**config.mk**
```make
export PLATFORM = ihp-sg13g2
export DESIGN_NAME = port_rst_arb
export DESIGN_NICKNAME = d
export VERILOG_FILES = /design/src/rtl/port_rst_arb.sv
export SDC_FILE = /design/constraint.sdc
export NUM_CORES = 1
export LEC_CHECK = 0
export BUFFER_PORTS_ARGS = -buffer_cell sg13g2_buf_2
export CORE_MARGIN = 20
export CORE_UTILIZATION = 57
export DETAILED_ROUTE_END_ITERATION = 10
export PLACE_DENSITY = 0.76
export REMOVE_ABC_BUFFERS = 1
export SETUP_SLACK_MARGIN = 0.02
export SYNTH_ARGS = -nofsm -noshare
export SYNTH_HDL_FRONTEND = slang
export SYNTH_SLANG_ARGS = --single-unit
```
**constraint.sdc**
```tcl
create_clock -name sys_clk -period 1.3 [get_ports sys_clk]
set_input_delay 0.39 -clock sys_clk [delete_from_list [all_inputs] [get_ports sys_clk]]
set_output_delay 0.39 -clock sys_clk [all_outputs]
set_load 0.05 [all_outputs]
```
**src/rtl/port_rst_arb.sv**
```systemverilog
// rtl/port_rst_arb.sv - round-robin arbiter sequencing one per-port soft reset at a time
// Each grant: hold rstn_port low HOLD_CYC cycles, settle SETTLE_CYC cycles, then 4-phase ack.
module port_rst_arb #(
  parameter int N_REQ      = 4,
  parameter int HOLD_CYC   = 64,
  parameter int SETTLE_CYC = 128
) (
  input  logic                     sys_clk,
  input  logic                     arstn,
  input  logic                     sys_ready,
  input  logic [N_REQ-1:0]         rst_req,
  output logic [N_REQ-1:0]         rst_ack,
  output logic [N_REQ-1:0]         rstn_port,
  output logic                     busy,
  output logic [$clog2(N_REQ)-1:0] cur_id
);

  localparam int IDW  = $clog2(N_REQ);
  localparam int MAXC = (HOLD_CYC > SETTLE_CYC) ? HOLD_CYC : SETTLE_CYC;
  localparam int CW   = (MAXC > 1) ? $clog2(MAXC) : 1;

  typedef logic [IDW-1:0] id_t;
  typedef logic [CW-1:0]  cnt_t;

  typedef enum logic [3:0] {
    IDLE   = 4'b0001,
    HOLD   = 4'b0010,
    SETTLE = 4'b0100,
    ACK    = 4'b1000
  } state_t;

  state_t state;
  cnt_t   cnt;
  id_t    ptr;
  id_t    grant;
  id_t    next_ptr;
  logic   found;
  int     s;

  // First requester at or above ptr, wrapping past N_REQ-1 back to 0.
  always_comb begin
    grant = ptr;
    found = 1'b0;
    s     = 0;
    for (int i = 0; i < N_REQ; i++) begin
      s = int'(ptr) + i;
      if (s >= N_REQ) s = s - N_REQ;
      if (!found && rst_req[id_t'(s)]) begin
        grant = id_t'(s);
        found = 1'b1;
      end
    end
  end

  assign next_ptr = (cur_id == id_t'(N_REQ - 1)) ? '0 : cur_id + id_t'(1);

  always_ff @(posedge sys_clk or negedge arstn) begin
    if (!arstn) begin
      state     <= IDLE;
      cnt       <= '0;
      ptr       <= '0;
      cur_id    <= '0;
      rstn_port <= '1;
      rst_ack   <= '0;
      busy      <= 1'b0;
    end else begin
      case (state)
        IDLE: begin
          if (sys_ready && found) begin
            state            <= HOLD;
            cur_id           <= grant;
            rstn_port[grant] <= 1'b0;
            cnt              <= '0;
            busy             <= 1'b1;
          end
        end
        HOLD: begin
          if (cnt == cnt_t'(HOLD_CYC - 1)) begin
            state     <= SETTLE;
            rstn_port <= '1;
            cnt       <= '0;
          end else begin
            cnt <= cnt + cnt_t'(1);
          end
        end
        SETTLE: begin
          if (cnt == cnt_t'(SETTLE_CYC - 1)) begin
            state           <= ACK;
            rst_ack[cur_id] <= 1'b1;
            cnt             <= '0;
          end else begin
            cnt <= cnt + cnt_t'(1);
          end
        end
        ACK: begin
          // Handshake closes only when the granted requester lets go.
          if (!rst_req[cur_id]) begin
            state   <= IDLE;
            rst_ack <= '0;
            ptr     <= next_ptr;
            busy    <= 1'b0;
          end
        end
        default: begin
          state     <= IDLE;
          cnt       <= '0;
          rstn_port <= '1;
          rst_ack   <= '0;
          busy      <= 1'b0;
        end
      endcase
    end
  end

endmodule
```
**ihp-sg13g2_excerpts/config.mk**
```make
# Some lines of ihp-sg13g2/config.mk
# The design's config.mk overrides what is set with ?=.
export DONT_USE_CELLS += \
sg13g2_lgcp_1 \
sg13g2_sighold \
sg13g2_slgcp_1 \
sg13g2_dfrbp_2
export IO_PLACER_V ?= Metal2
export IO_PLACER_H ?= Metal3
export CORE_MARGIN ?= 17.5
export PLACE_DENSITY ?= 0.65
export MIN_ROUTING_LAYER    ?= Metal2
export MAX_ROUTING_LAYER    ?= Metal5
```
**ihp-sg13g2_excerpts/tech.lef**
```lef
# Some lines of ihp-sg13g2/lef/sg13g2_tech.lef
LAYER Metal2
  TYPE ROUTING ;
  DIRECTION VERTICAL ;
  PITCH 0.48 ;
  WIDTH 0.20 ;
END Metal2
LAYER Metal3
  TYPE ROUTING ;
  DIRECTION HORIZONTAL ;
  PITCH 0.42 ;
  WIDTH 0.20 ;
END Metal3
LAYER Metal4
  TYPE ROUTING ;
  DIRECTION VERTICAL ;
  PITCH 0.48 ;
  WIDTH 0.20 ;
END Metal4
LAYER Metal5
  TYPE ROUTING ;
  DIRECTION HORIZONTAL ;
  PITCH 0.42 ;
  WIDTH 0.20 ;
END Metal5
# Some lines of ihp-sg13g2/lef/sg13g2_stdcell.lef
SITE CoreSite
  CLASS CORE ;
  SIZE 0.48 BY 3.78 ;
END CoreSite
```
**ihp-sg13g2_excerpts/setRC.tcl**
```tcl
# Some lines of ihp-sg13g2/setRC.tcl
# Resistance in kohm and capacitance in pF, per um of wire. Final timing uses extracted values instead.
set_layer_rc -layer Metal2 -resistance 2.53519E-03 -capacitance 1.69121E-04
set_layer_rc -layer Metal3 -resistance 1.54329E-03 -capacitance 1.82832E-04
set_layer_rc -layer Metal4 -resistance 6.31424E-04 -capacitance 1.66454E-04
set_layer_rc -layer Metal5 -resistance 6.84051E-04 -capacitance 8.57431E-05
set_wire_rc -signal -resistance 2.07259E-03 -capacitance 1.73072E-04
set_wire_rc -clock -resistance 2.48603E-03 -capacitance 1.44812E-04
```
**ihp-sg13g2_excerpts/cells.lib**
```liberty
/* An excerpt, not the whole library; the values are those that the flow read. Cells: for some kinds
   of gate, the type with the most instances after synthesis of run 1. Some cells of the worst setup
   path after layout of run 1 are included. Some of that path's arcs have their delay table, in
   full. Further tables are examples, with their first few index points only. Everything else is
   left out. */
/* ihp-sg13g2/lib/sg13g2_stdcell_typ_1p20V_25C.lib */
library (sg13g2_stdcell_typ_1p20V_25C) {
  delay_model : table_lookup;
  capacitive_load_unit (1,pf);
  leakage_power_unit : "1pW";
  time_unit : "1ns";
  voltage_unit : "1V";
  nom_temperature : 25;
  nom_voltage : 1.2;
  operating_conditions (sg13g2_stdcell_typ_1p20V_25C) {
    process : 1;
    temperature : 25;
    voltage : 1.2;
  }
  power_lut_template (POWER_7x7ds1) {
    variable_1 : input_transition_time;
    variable_2 : total_output_net_capacitance;
  }
  lu_table_template (TIMING_DELAY_7x7ds1) {
    variable_1 : input_net_transition;
    variable_2 : total_output_net_capacitance;
  }
  power_lut_template (passive_POWER_7x1ds1) {
    variable_1 : input_transition_time;
  }
  cell (sg13g2_a21oi_1) {
    area : 9.072;
    cell_leakage_power : 114.477;
    pin (Y) {
      direction : "output";
      function : "!((A1*A2)+B1)";
      timing () {
        related_pin : "A2";
        timing_sense : negative_unate;
        timing_type : combinational;
        cell_rise (TIMING_DELAY_7x7ds1) {
          index_1 ("0.0186, 0.0966, 0.174, 0.3294, 0.6408, 1.263, 2.5074");
          index_2 ("0.001, 0.0234, 0.039, 0.0648, 0.108, 0.18, 0.3");
          values ( \
            "0.0549455, 0.186451, 0.276798, 0.42621, 0.675843, 1.09195, 1.7847", \
            "0.0831245, 0.219637, 0.310125, 0.459486, 0.709508, 1.12567, 1.81979", \
            "0.100136, 0.247476, 0.338835, 0.488364, 0.738427, 1.15533, 1.84734", \
            "0.12236, 0.296557, 0.393826, 0.546295, 0.796906, 1.21322, 1.90683", \
            "0.149599, 0.375366, 0.487611, 0.654506, 0.914106, 1.33362, 2.02739", \
            "0.180584, 0.486707, 0.627909, 0.826543, 1.11728, 1.56075, 2.26428", \
            "0.221985, 0.635455, 0.826465, 1.08257, 1.43728, 1.94731, 2.70578" \
          );
        }
      }
      internal_power () {
        related_pin : "B1";
        rise_power (POWER_7x7ds1) {
          index_1 ("0.0186, 0.0966");
          index_2 ("0.001, 0.0234, 0.039");
          values ( \
            "0.00220478, 0.00264468, 0.0026041", \
            "0.00214634, 0.00240001, 0.00244723" \
          );
        }
      }
    }
    pin (A1) {
      direction : "input";
      capacitance : 0.00301392;
      rise_capacitance : 0.00298592;
      fall_capacitance : 0.00304192;
    }
    pin (A2) {
      direction : "input";
      capacitance : 0.00304949;
      rise_capacitance : 0.00309582;
      fall_capacitance : 0.00300316;
    }
    pin (B1) {
      direction : "input";
      capacitance : 0.00287829;
      rise_capacitance : 0.0029488;
      fall_capacitance : 0.00280779;
    }
  }
  cell (sg13g2_and4_1) {
    area : 14.5152;
    pin (X) {
      direction : "output";
      function : "(A*B*C*D)";
      timing () {
        related_pin : "D";
        timing_sense : positive_unate;
        timing_type : combinational;
        cell_rise (TIMING_DELAY_7x7ds1) {
          index_1 ("0.0186, 0.0966, 0.174, 0.3294, 0.6408, 1.263, 2.5074");
          index_2 ("0.001, 0.0234, 0.039, 0.0648, 0.108, 0.18, 0.3");
          values ( \
            "0.139669, 0.222515, 0.268042, 0.340424, 0.460277, 0.659686, 0.992166", \
            "0.167619, 0.250848, 0.296248, 0.368772, 0.488779, 0.688332, 1.02136", \
            "0.188147, 0.272422, 0.317811, 0.390374, 0.51056, 0.710065, 1.04319", \
            "0.219707, 0.306693, 0.352879, 0.425586, 0.545731, 0.74549, 1.07782", \
            "0.266848, 0.358678, 0.406037, 0.478739, 0.599117, 0.799065, 1.13135", \
            "0.328531, 0.433812, 0.482444, 0.556144, 0.67682, 0.876498, 1.209", \
            "0.406744, 0.535035, 0.590055, 0.667628, 0.790693, 0.991839, 1.32368" \
          );
        }
      }
    }
    pin (A) {
      direction : "input";
      capacitance : 0.00236977;
      rise_capacitance : 0.0023564;
      fall_capacitance : 0.00238314;
    }
    pin (B) {
      direction : "input";
      capacitance : 0.00249579;
      rise_capacitance : 0.00253026;
      fall_capacitance : 0.00246131;
    }
    pin (C) {
      direction : "input";
      capacitance : 0.00249119;
      rise_capacitance : 0.00253497;
      fall_capacitance : 0.00244741;
    }
    pin (D) {
      direction : "input";
      capacitance : 0.00249915;
      rise_capacitance : 0.00255237;
      fall_capacitance : 0.00244592;
    }
  }
  cell (sg13g2_dfrbpq_1) {
    area : 48.9888;
    cell_leakage_power : 510.516;
    pin (Q) {
      direction : "output";
      function : "IQ";
    }
    pin (CLK) {
      direction : "input";
      capacitance : 0.00276968;
      rise_capacitance : 0.00296935;
      fall_capacitance : 0.00253673;
      internal_power () {
        rise_power (passive_POWER_7x1ds1) {
          index_1 ("0.0186, 0.0966");
          values ( \
            "0.0110468, 0.0106605" \
          );
        }
      }
    }
    pin (D) {
      direction : "input";
      capacitance : 0.00141962;
      rise_capacitance : 0.00140953;
      fall_capacitance : 0.00142972;
    }
    pin (RESET_B) {
      direction : "input";
      capacitance : 0.00508666;
      rise_capacitance : 0.00509659;
      fall_capacitance : 0.00507838;
    }
    ff (IQ,IQN) {
      clear : "RESET_B'";
      clocked_on : "CLK";
      next_state : "D";
    }
  }
  cell (sg13g2_nor2_1) {
    area : 7.2576;
    cell_leakage_power : 82.9235;
    pin (Y) {
      direction : "output";
      function : "!(A+B)";
    }
    pin (A) {
      direction : "input";
      capacitance : 0.00304068;
      rise_capacitance : 0.00301218;
      fall_capacitance : 0.00306918;
    }
    pin (B) {
      direction : "input";
      capacitance : 0.00291906;
      rise_capacitance : 0.00299277;
      fall_capacitance : 0.00284534;
    }
  }
  cell (sg13g2_o21ai_1) {
    area : 9.072;
    cell_leakage_power : 126.64;
    pin (Y) {
      direction : "output";
      function : "!((A1+A2)*B1)";
    }
    pin (A1) {
      direction : "input";
      capacitance : 0.00337155;
      rise_capacitance : 0.00346418;
      fall_capacitance : 0.00327892;
    }
    pin (A2) {
      direction : "input";
      capacitance : 0.0033406;
      rise_capacitance : 0.00352754;
      fall_capacitance : 0.00315366;
    }
    pin (B1) {
      direction : "input";
      capacitance : 0.00320963;
      rise_capacitance : 0.00329962;
      fall_capacitance : 0.00311964;
    }
  }
}
```
**Use of the excerpt's cells after synthesis of run 1**

Instances and area:

| cell | number | area of all instances (um^2) |
|---|---|---|
| dfrbpq_1 | 24 | 1175.7 |
| a21oi_1 | 19 | 172.4 |
| o21ai_1 | 14 | 127.0 |
| nor2_1 | 13 | 94.3 |
| and4_1 | 2 | 29.0 |
| types not in the excerpt (24) | 78 | 801.9 |
| all cells | 150 | 2400.4 |

**Slew, load and delay along the final worst setup path of run 1**

Extracted parasitics: loads include the wires, and delays are computed at the effective capacitance, not at the whole load.

- Kind: reg2reg
- Launch clock arrival: 0.1915 ns

Arcs:

| cell | pins | edges | wire delay to the input (ns) | slew at the input (ns) | fanout | output load (pF) | arc delay (ns) | output arrival (ns) |
|---|---|---|---|---|---|---|---|---|
| dfrbpq_1 | CLK->Q | rise->rise | 0.0000 | 0.0619 | 3 | 0.0108 | 0.2058 | 0.3973 |
| and4_1 | D->X | rise->rise | 0.0001 | 0.0531 | 3 | 0.0118 | 0.1921 | 0.5894 |
| nand4_1 | C->Y | rise->fall | 0.0001 | 0.0707 | 3 | 0.0130 | 0.1930 | 0.7826 |
| a21o_1 | A1->X | fall->fall | 0.0002 | 0.1793 | 3 | 0.0116 | 0.1742 | 0.9569 |
| or4_1 | B->X | fall->fall | 0.0001 | 0.0528 | 1 | 0.0054 | 0.2100 | 1.1671 |
| a21oi_1 | A2->Y | fall->rise | 0.0001 | 0.0495 | 1 | 0.0046 | 0.0875 | 1.2547 |

- Arrival: 1.2547 ns
- Data required time: 1.3701 ns
- Setup slack: 0.1153 ns

==> results of run 1 <==
[power by group through the flow]
| stage | Combinational [uW] | Sequential, uW | Clock [uW] |
|---|---|---|---|
| after detailed placement | 924 | 1350 | 0 |
| after CTS | 928 | 1330 | 230 |
| after global routing | 1010 | 1340 | 257 |
| after global placement | 902 | 1340 | 0 |
| after floorplan | 457 | 1510 | 0 |
| final | 923 | 1320 | 222 |
[stage by stage]
step	total power (uW)	instances	util	setup slack, ps
2_1_floorplan	1970	147	-	58.8
3_3_place_gp	2240	181	0.679	-45.8
3_5_place_dp	2270	181	0.679	-57.5
4_1_cts	2480	186	0.691	72.3
5_1_grt	2610	187	0.693	24.5
6_report	2470	187	0.693	115
[cell families after synthesis]
kind of cell              count (synthesis)
AOI/OAI and AO/OA                        40
xor gates and xnor gates                  1
buffers and inverters                    14
DFF                                      24
muxes                                     3
and+or+nand+nor                          68
[sequential cells by signal, summed over array words and instances (netlist names)]
register / cells
ptr: 2
rst_ack: 4
state: 4
cur_id: 2
busy: 1
cnt: 7
rstn_port: 4
[cell type report]
class	instances	area, um2	share of cell area
sequential	24	1180	0.437
timing repair buffer	35	288	0.107
inverter	11	59.9	0.0222
multi-input combinational	112	1120	0.417
clock buffer	5	45.4	0.0168
[placed cells by master (no fill, tap or decap), types with 3 or more instances in the layout]
master,count
nand4_1,4
a21oi_1,19
inv_1,11
dfrbpq_1,23
nor3_1,6
a21o_1,5
nand2_1,8
nand2b_1,9
nor2_1,13
buf_2,24
or2_1,3
nand3b_1,3
and3_1,3
buf_1,16
and2_1,5
o21ai_1,14
nor2b_1,4
[worst min-delay path, stage by stage, from the launching register on]
cell and delay [ps]:
dfrbpq_1 190, a21oi_1 40, nor2_1 30
[path summary, 6_finish.rpt]
check / to / slack, ps
worst max-delay path: rstn_port[2] / 120
worst min-delay path: rst_ack[1] / 290
worst max register to register: rstn_port[2] / 120
worst min register to register: rst_ack[1] / 290
max in group asynchronous: state[3] / 570
min in group asynchronous: cnt[1] / 430
[repair_timing]
| action | CTS | global route |
|---|---|---|
| setup buffers | 0 | 1 |
| hold buffers | 0 | 0 |
| endpoints found under the setup margin | 0 | 4 |
| gates resized for setup | 0 | 1 |
[metal layers]
layer	vias to the layer above	GRT usage	part of all wire	wire length, um
Metal2	547	0.149	0.51	2090
Metal4	0	0	0.036	149
Metal1	626	-	-	-
Metal3	30	0.0894	0.45	1850
Metal5	-	0	0	0
==> impl_metrics.csv, run 1 <==
group,metric,value,unit
run_status,status,"completed",
worst_setup_path,rr_worst_depth,5,
detailed_routing,drc_errors,0,
sta,whs,289,ps
sta,clock.fmax,0.844,GHz
yosys,synth_compound_area_frac,0.162,
final_layout,final_area,2700,um2
yosys,yosys.area.top_type,"dfrbpq_1",
detailed_routing,first_pass_iters,4,
floorplanning,io_pins,18,
floorplanning,die_area,11000,um2
global_routing,track_usage,0.0576,
detailed_routing,routed_wl,4090,um
floorplanning,die_w,105,um
placed_design,hpwlAfterDp,3210,um
final_layout,n_fill_cell,193,
worst_setup_path,cp.depth,5,
clock_tree,clk_latency,200,ps
final_layout,drive_gt1_frac,0.144,
floorplanning,std_cell_rows,16,
power,ir_drop,9.80,mV
clock_tree,htreeDepth,2,
yosys,yosys_most_used_dff,"dfrbpq_1",
worst_setup_path,critPathRequiredTime,1370,ps
worst_setup_path,end_kind,"flop",
worst_setup_path,start_kind,"flop",
floorplanning,core_area,3890,um2
floorplanning,die_h,105,um
worst_setup_path,reg2reg_from,"cnt[3]",
sta,tns,0,ps
final_layout,nets,196,
placed_design,port_buffers,17,
final_layout,syn2layout_area_growth,12.3,%
global_routing,grt_pass1_vias,1215,
power,seqPwrFrac,0.536,
final_layout,diodes,0,
power,power_density,916,nW/um2
yosys,synth_cells,150,
sta,period_needed,1180,ps
sta,worstMarginPinSlew,336,ps
detailed_routing,vias,1203,
sta,finalSetupViolCount,0,
power,p_comb_frac,0.374,
power,leakage,0.0876,uW
worst_setup_path,cp_cell_sequence,"and4_1, nand4_1, a21o_1, or4_1, a21oi_1",
detailed_routing,via_per_inst,6.43,
sta,skew,5.49,ps
yosys,netlist_area,2400,um2
yosys,yosys_warnings,1,
yosys,synthXorXnorAreaFrac,0.00605,
yosys,ys_ff_latch,24,
sta,rsz0062_at_grt,"false",
clock_tree,root_buffer,"buf_2",
clock_tree,cts_made_buffers,5,
floorplanning,initial_core_util,0.617,
worst_setup_path,cp_top_family,"simple AND/OR/NAND/NOR gates",
detailed_routing,postRouteAntennaNets,0,
clock_tree,cts.clk_slew.worst_paths,60,ps
worst_setup_path,critPathMaxFanout,3,
global_routing,grt_max_degree,9,
detailed_routing,avgRoutedWirePerCell,21.9,um
worst_setup_path,startpoint,"cnt[3]",
yosys,synth_top_area_frac,0.490,
sta,period_share,0.911,
power,power_frac_clock,0.090,
clock_tree,cts_tree,"done",
worst_setup_path,cp_num_buf_inv,0,
worst_setup_path,arrival,1250,ps
yosys,synth_most_common_cell,"dfrbpq_1",
power,p_sw,807,uW
hold_path,holdPathStages,2,
yosys,synthTopCellsByArea,"dfrbpq_1 (49%), a21oi_1 (7.2%), o21ai_1 (5.3%)",
placed_design,place.gp.congestion,0.512,
yosys,synth_simple_gate_area_frac,0.270,
yosys,ys_types,29,
yosys,seq_area_frac_synth,0.490,
yosys,synth_comb_area_leader,"simple AND/OR/NAND/NOR gates",
worst_setup_path,cpPeakStageDelay,210,ps
placed_design,place_area,2640,um2
worst_setup_path,crit_type,"flop to flop",
power,p_sw_frac,0.327,
yosys,ys_top_cells_by_count,"dfrbpq_1 (24), a21oi_1 (19), o21ai_1 (14)",
hold_path,min_from,"rst_ack[1]",
yosys,syn_avg_cell_area,16.0,um2
global_routing,grt_antenna_before_repair,0,
global_routing,grt_pass1_wl,6980,um
yosys,synth_mux_area_frac,0.0310,
global_routing,grt-ovfl-total,0,
sta,finalHoldViolCount,0,
clock_tree,cts_sinks,24,
sta,drv_slew,0,
detailed_routing,drt-initial-drc-count,80,
sta,drv_fanout,0,
sta,slew_headroom,0.866,
floorplanning,n_tap_cell,0,
power,p_int,1660,uW
job,drv_cap,0,
clock_tree,cts_buffer_depth,2,
hold_path,min-delay-path-class,"flop to flop",
worst_setup_path,cp_slowest_cell,"dfrbpq_1",
(Power assumes the default switching activity.)
==> run 2: changes to the inputs <==
Settings changed: PLACE_DENSITY 0.76 to 0.8.
==> run 2 against run 1 <==
  * Sequential share of layout area rose by 0.15 points
  * Flip-flop and latch count did not move
  * Global-route usage barely moved
  * First-iteration DRC count fell by 3.8%
  * Register-to-register slack barely moved
  * Hold slack improved by 4.1 ps
  * Clock-buffer cell count did not move
  * Wire length rose by 1.6%
==> impl_metrics.csv, run 2 (synthesis results as in run 1) <==
group,metric,value,unit
final_layout,seq_area,1180,um2
worst_setup_path,critPathMaxFanout,4,
job,drv_cap,0,
clock_tree,postCtsSetupRepairBufs,0,
sta,drv_slew,0,
floorplanning,n_tap_cell,0,
worst_setup_path,end_kind,"flop",
detailed_routing,wl_metal3,1900,um
detailed_routing,first_pass_iters,4,
sta,period_needed,1180,ps
sta,drv_fanout,0,
worst_setup_path,critPathRequiredTime,1380,ps
final_layout,n_fill_cell,185,
final_layout,drive_gt1_frac,0.151,
global_routing,grt_pass1_vias,1183,
worst_setup_path,cp-endpoint,"rstn_port[0]",
worst_setup_path,arrival,1260,ps
final_layout,syn2layout_area_growth,11.9,%
placed_design,dpl.cell_count,180,
detailed_routing,vias,1181,
power,p_total,2470,uW
sta,finalHoldViolCount,0,
sta,finalSetupViolCount,0,
global_routing,track_usage,0.0578,
placed_design,port_buffers,17,
sta,skew,5.82,ps
clock_tree,cts_tree,"done",
final_layout,multi_input_area,1130,um2
detailed_routing,drc_errors,0,
detailed_routing,metal4WireLength,139,um
power,ir_drop,6.74,mV
final_layout,diodes,0,
final_layout,regMostFlops,"cnt",
clock_tree,clk_latency,200,ps
detailed_routing,postRouteAntennaNets,0,
clock_tree,cts_made_buffers,5,
detailed_routing,avgRoutedWirePerCell,22.5,um
floorplanning,initial_core_util,0.617,
sta,clock.fmax,0.845,GHz
final_layout,fin_util,0.691,
placed_design,place.gp.congestion,0.526,
global_routing,grt_pass1_wl,6880,um
floorplanning,io_pins,18,
clock_tree,cts_hold_buf,0,
final_layout,final_cell_mix,"buf_2 (24), dfrbpq_1 (23), a21oi_1 (18), o21ai_1 (14), buf_1 (14)",
sta,worstMarginPinSlew,334,ps
clock_tree,htreeDepth,2,
floorplanning,die_area,11000,um2
clock_tree,cts_sinks,24,
global_routing,grt_max_degree,9,
worst_setup_path,regToRegEndpoint,"rstn_port[0]",
final_layout,final_area,2690,um2
worst_setup_path,reg2reg_from,"cnt[2]",
worst_setup_path,rr_worst_depth,5,
worst_setup_path,crit_type,"flop to flop",
final_layout,layout_commonest_cell,"buf_2",
detailed_routing,metal2_length,2110,um
run_status,status,"completed",
global_routing,grt_antenna_before_repair,0,
hold_path,min-delay-path-class,"flop to flop",
clock_tree,cts_buffer_depth,2,
worst_setup_path,r2r_slack,120,ps
worst_setup_path,start_kind,"flop",
power,power_density,918,nW/um2
detailed_routing,routed_wl,4160,um
sta,slew_headroom,0.867,
clock_tree,cts_resized,0,
global_routing,grt-ovfl-total,0,
sta,period_share,0.911,
final_layout,fin_cells,185,
clock_tree,cts.clk_slew.worst_paths,70,ps
floorplanning,std_cell_rows,16,
sta,tns,0,ps
floorplanning,die_w,105,um
floorplanning,core_area,3890,um2
final_layout,largest_register_ff_count,7,
sta,rsz0062_at_grt,"false",
detailed_routing,drt-initial-drc-count,77,
clock_tree,root_buffer,"buf_2",
placed_design,place_area,2630,um2
power,leakage,0.0883,uW
final_layout,nets,194,
floorplanning,die_h,105,um
placed_design,hpwlAfterDp,3130,um
worst_setup_path,startpoint,"cnt[2]",
detailed_routing,via_per_inst,6.38,
run 2: metrics by stage:
stage	worst slack (ps)	hold slack (ps)
2_1_floorplan	58.8	273
3_3_place_gp	-24.4	272
3_5_place_dp	-68.8	276
4_1_cts	76.6	295
5_1_grt	36.3	312
6_report	116	293
run 2: layout make-up:
class	instances	share of cell area
sequential	24	0.438
multi-input combinational	112	0.421
timing repair buffer	33	0.102
inverter	11	0.0223
clock buffer	5	0.0169
run 2: where the power goes:
part           switching [uW]  internal (uW)
Clock                     148           77.2
Combinational             575            325
Sequential               89.8           1250
Total                     812           1660
run 2: layer usage:
metal   GRT usage  part of all wire
Metal3     0.0874              0.46
Metal5          0                 0
Metal2      0.152              0.51
Metal4   0.000452             0.033
run 2: worst max-delay path, cell delays in order (launching register included):
cell      delay (ps)
dfrbpq_1         220
and4_1           180
nand4_1          180
a21o_1           190
or4_1            220
a21oi_1           80
run 2: worst min-delay path by stage:
stage,cells after the start,start,to,slack [ps]
3_5_place_dp,2,rst_ack[0],rst_ack[0],280
3_3_place_gp,2,rst_ack[2],rst_ack[2],270
2_1_floorplan,1,cnt[6],state[2],270
6_report,2,rst_ack[3],rst_ack[3],290
5_1_grt,2,rst_ack[0],rst_ack[0],310
4_1_cts,2,rst_ack[0],rst_ack[0],290
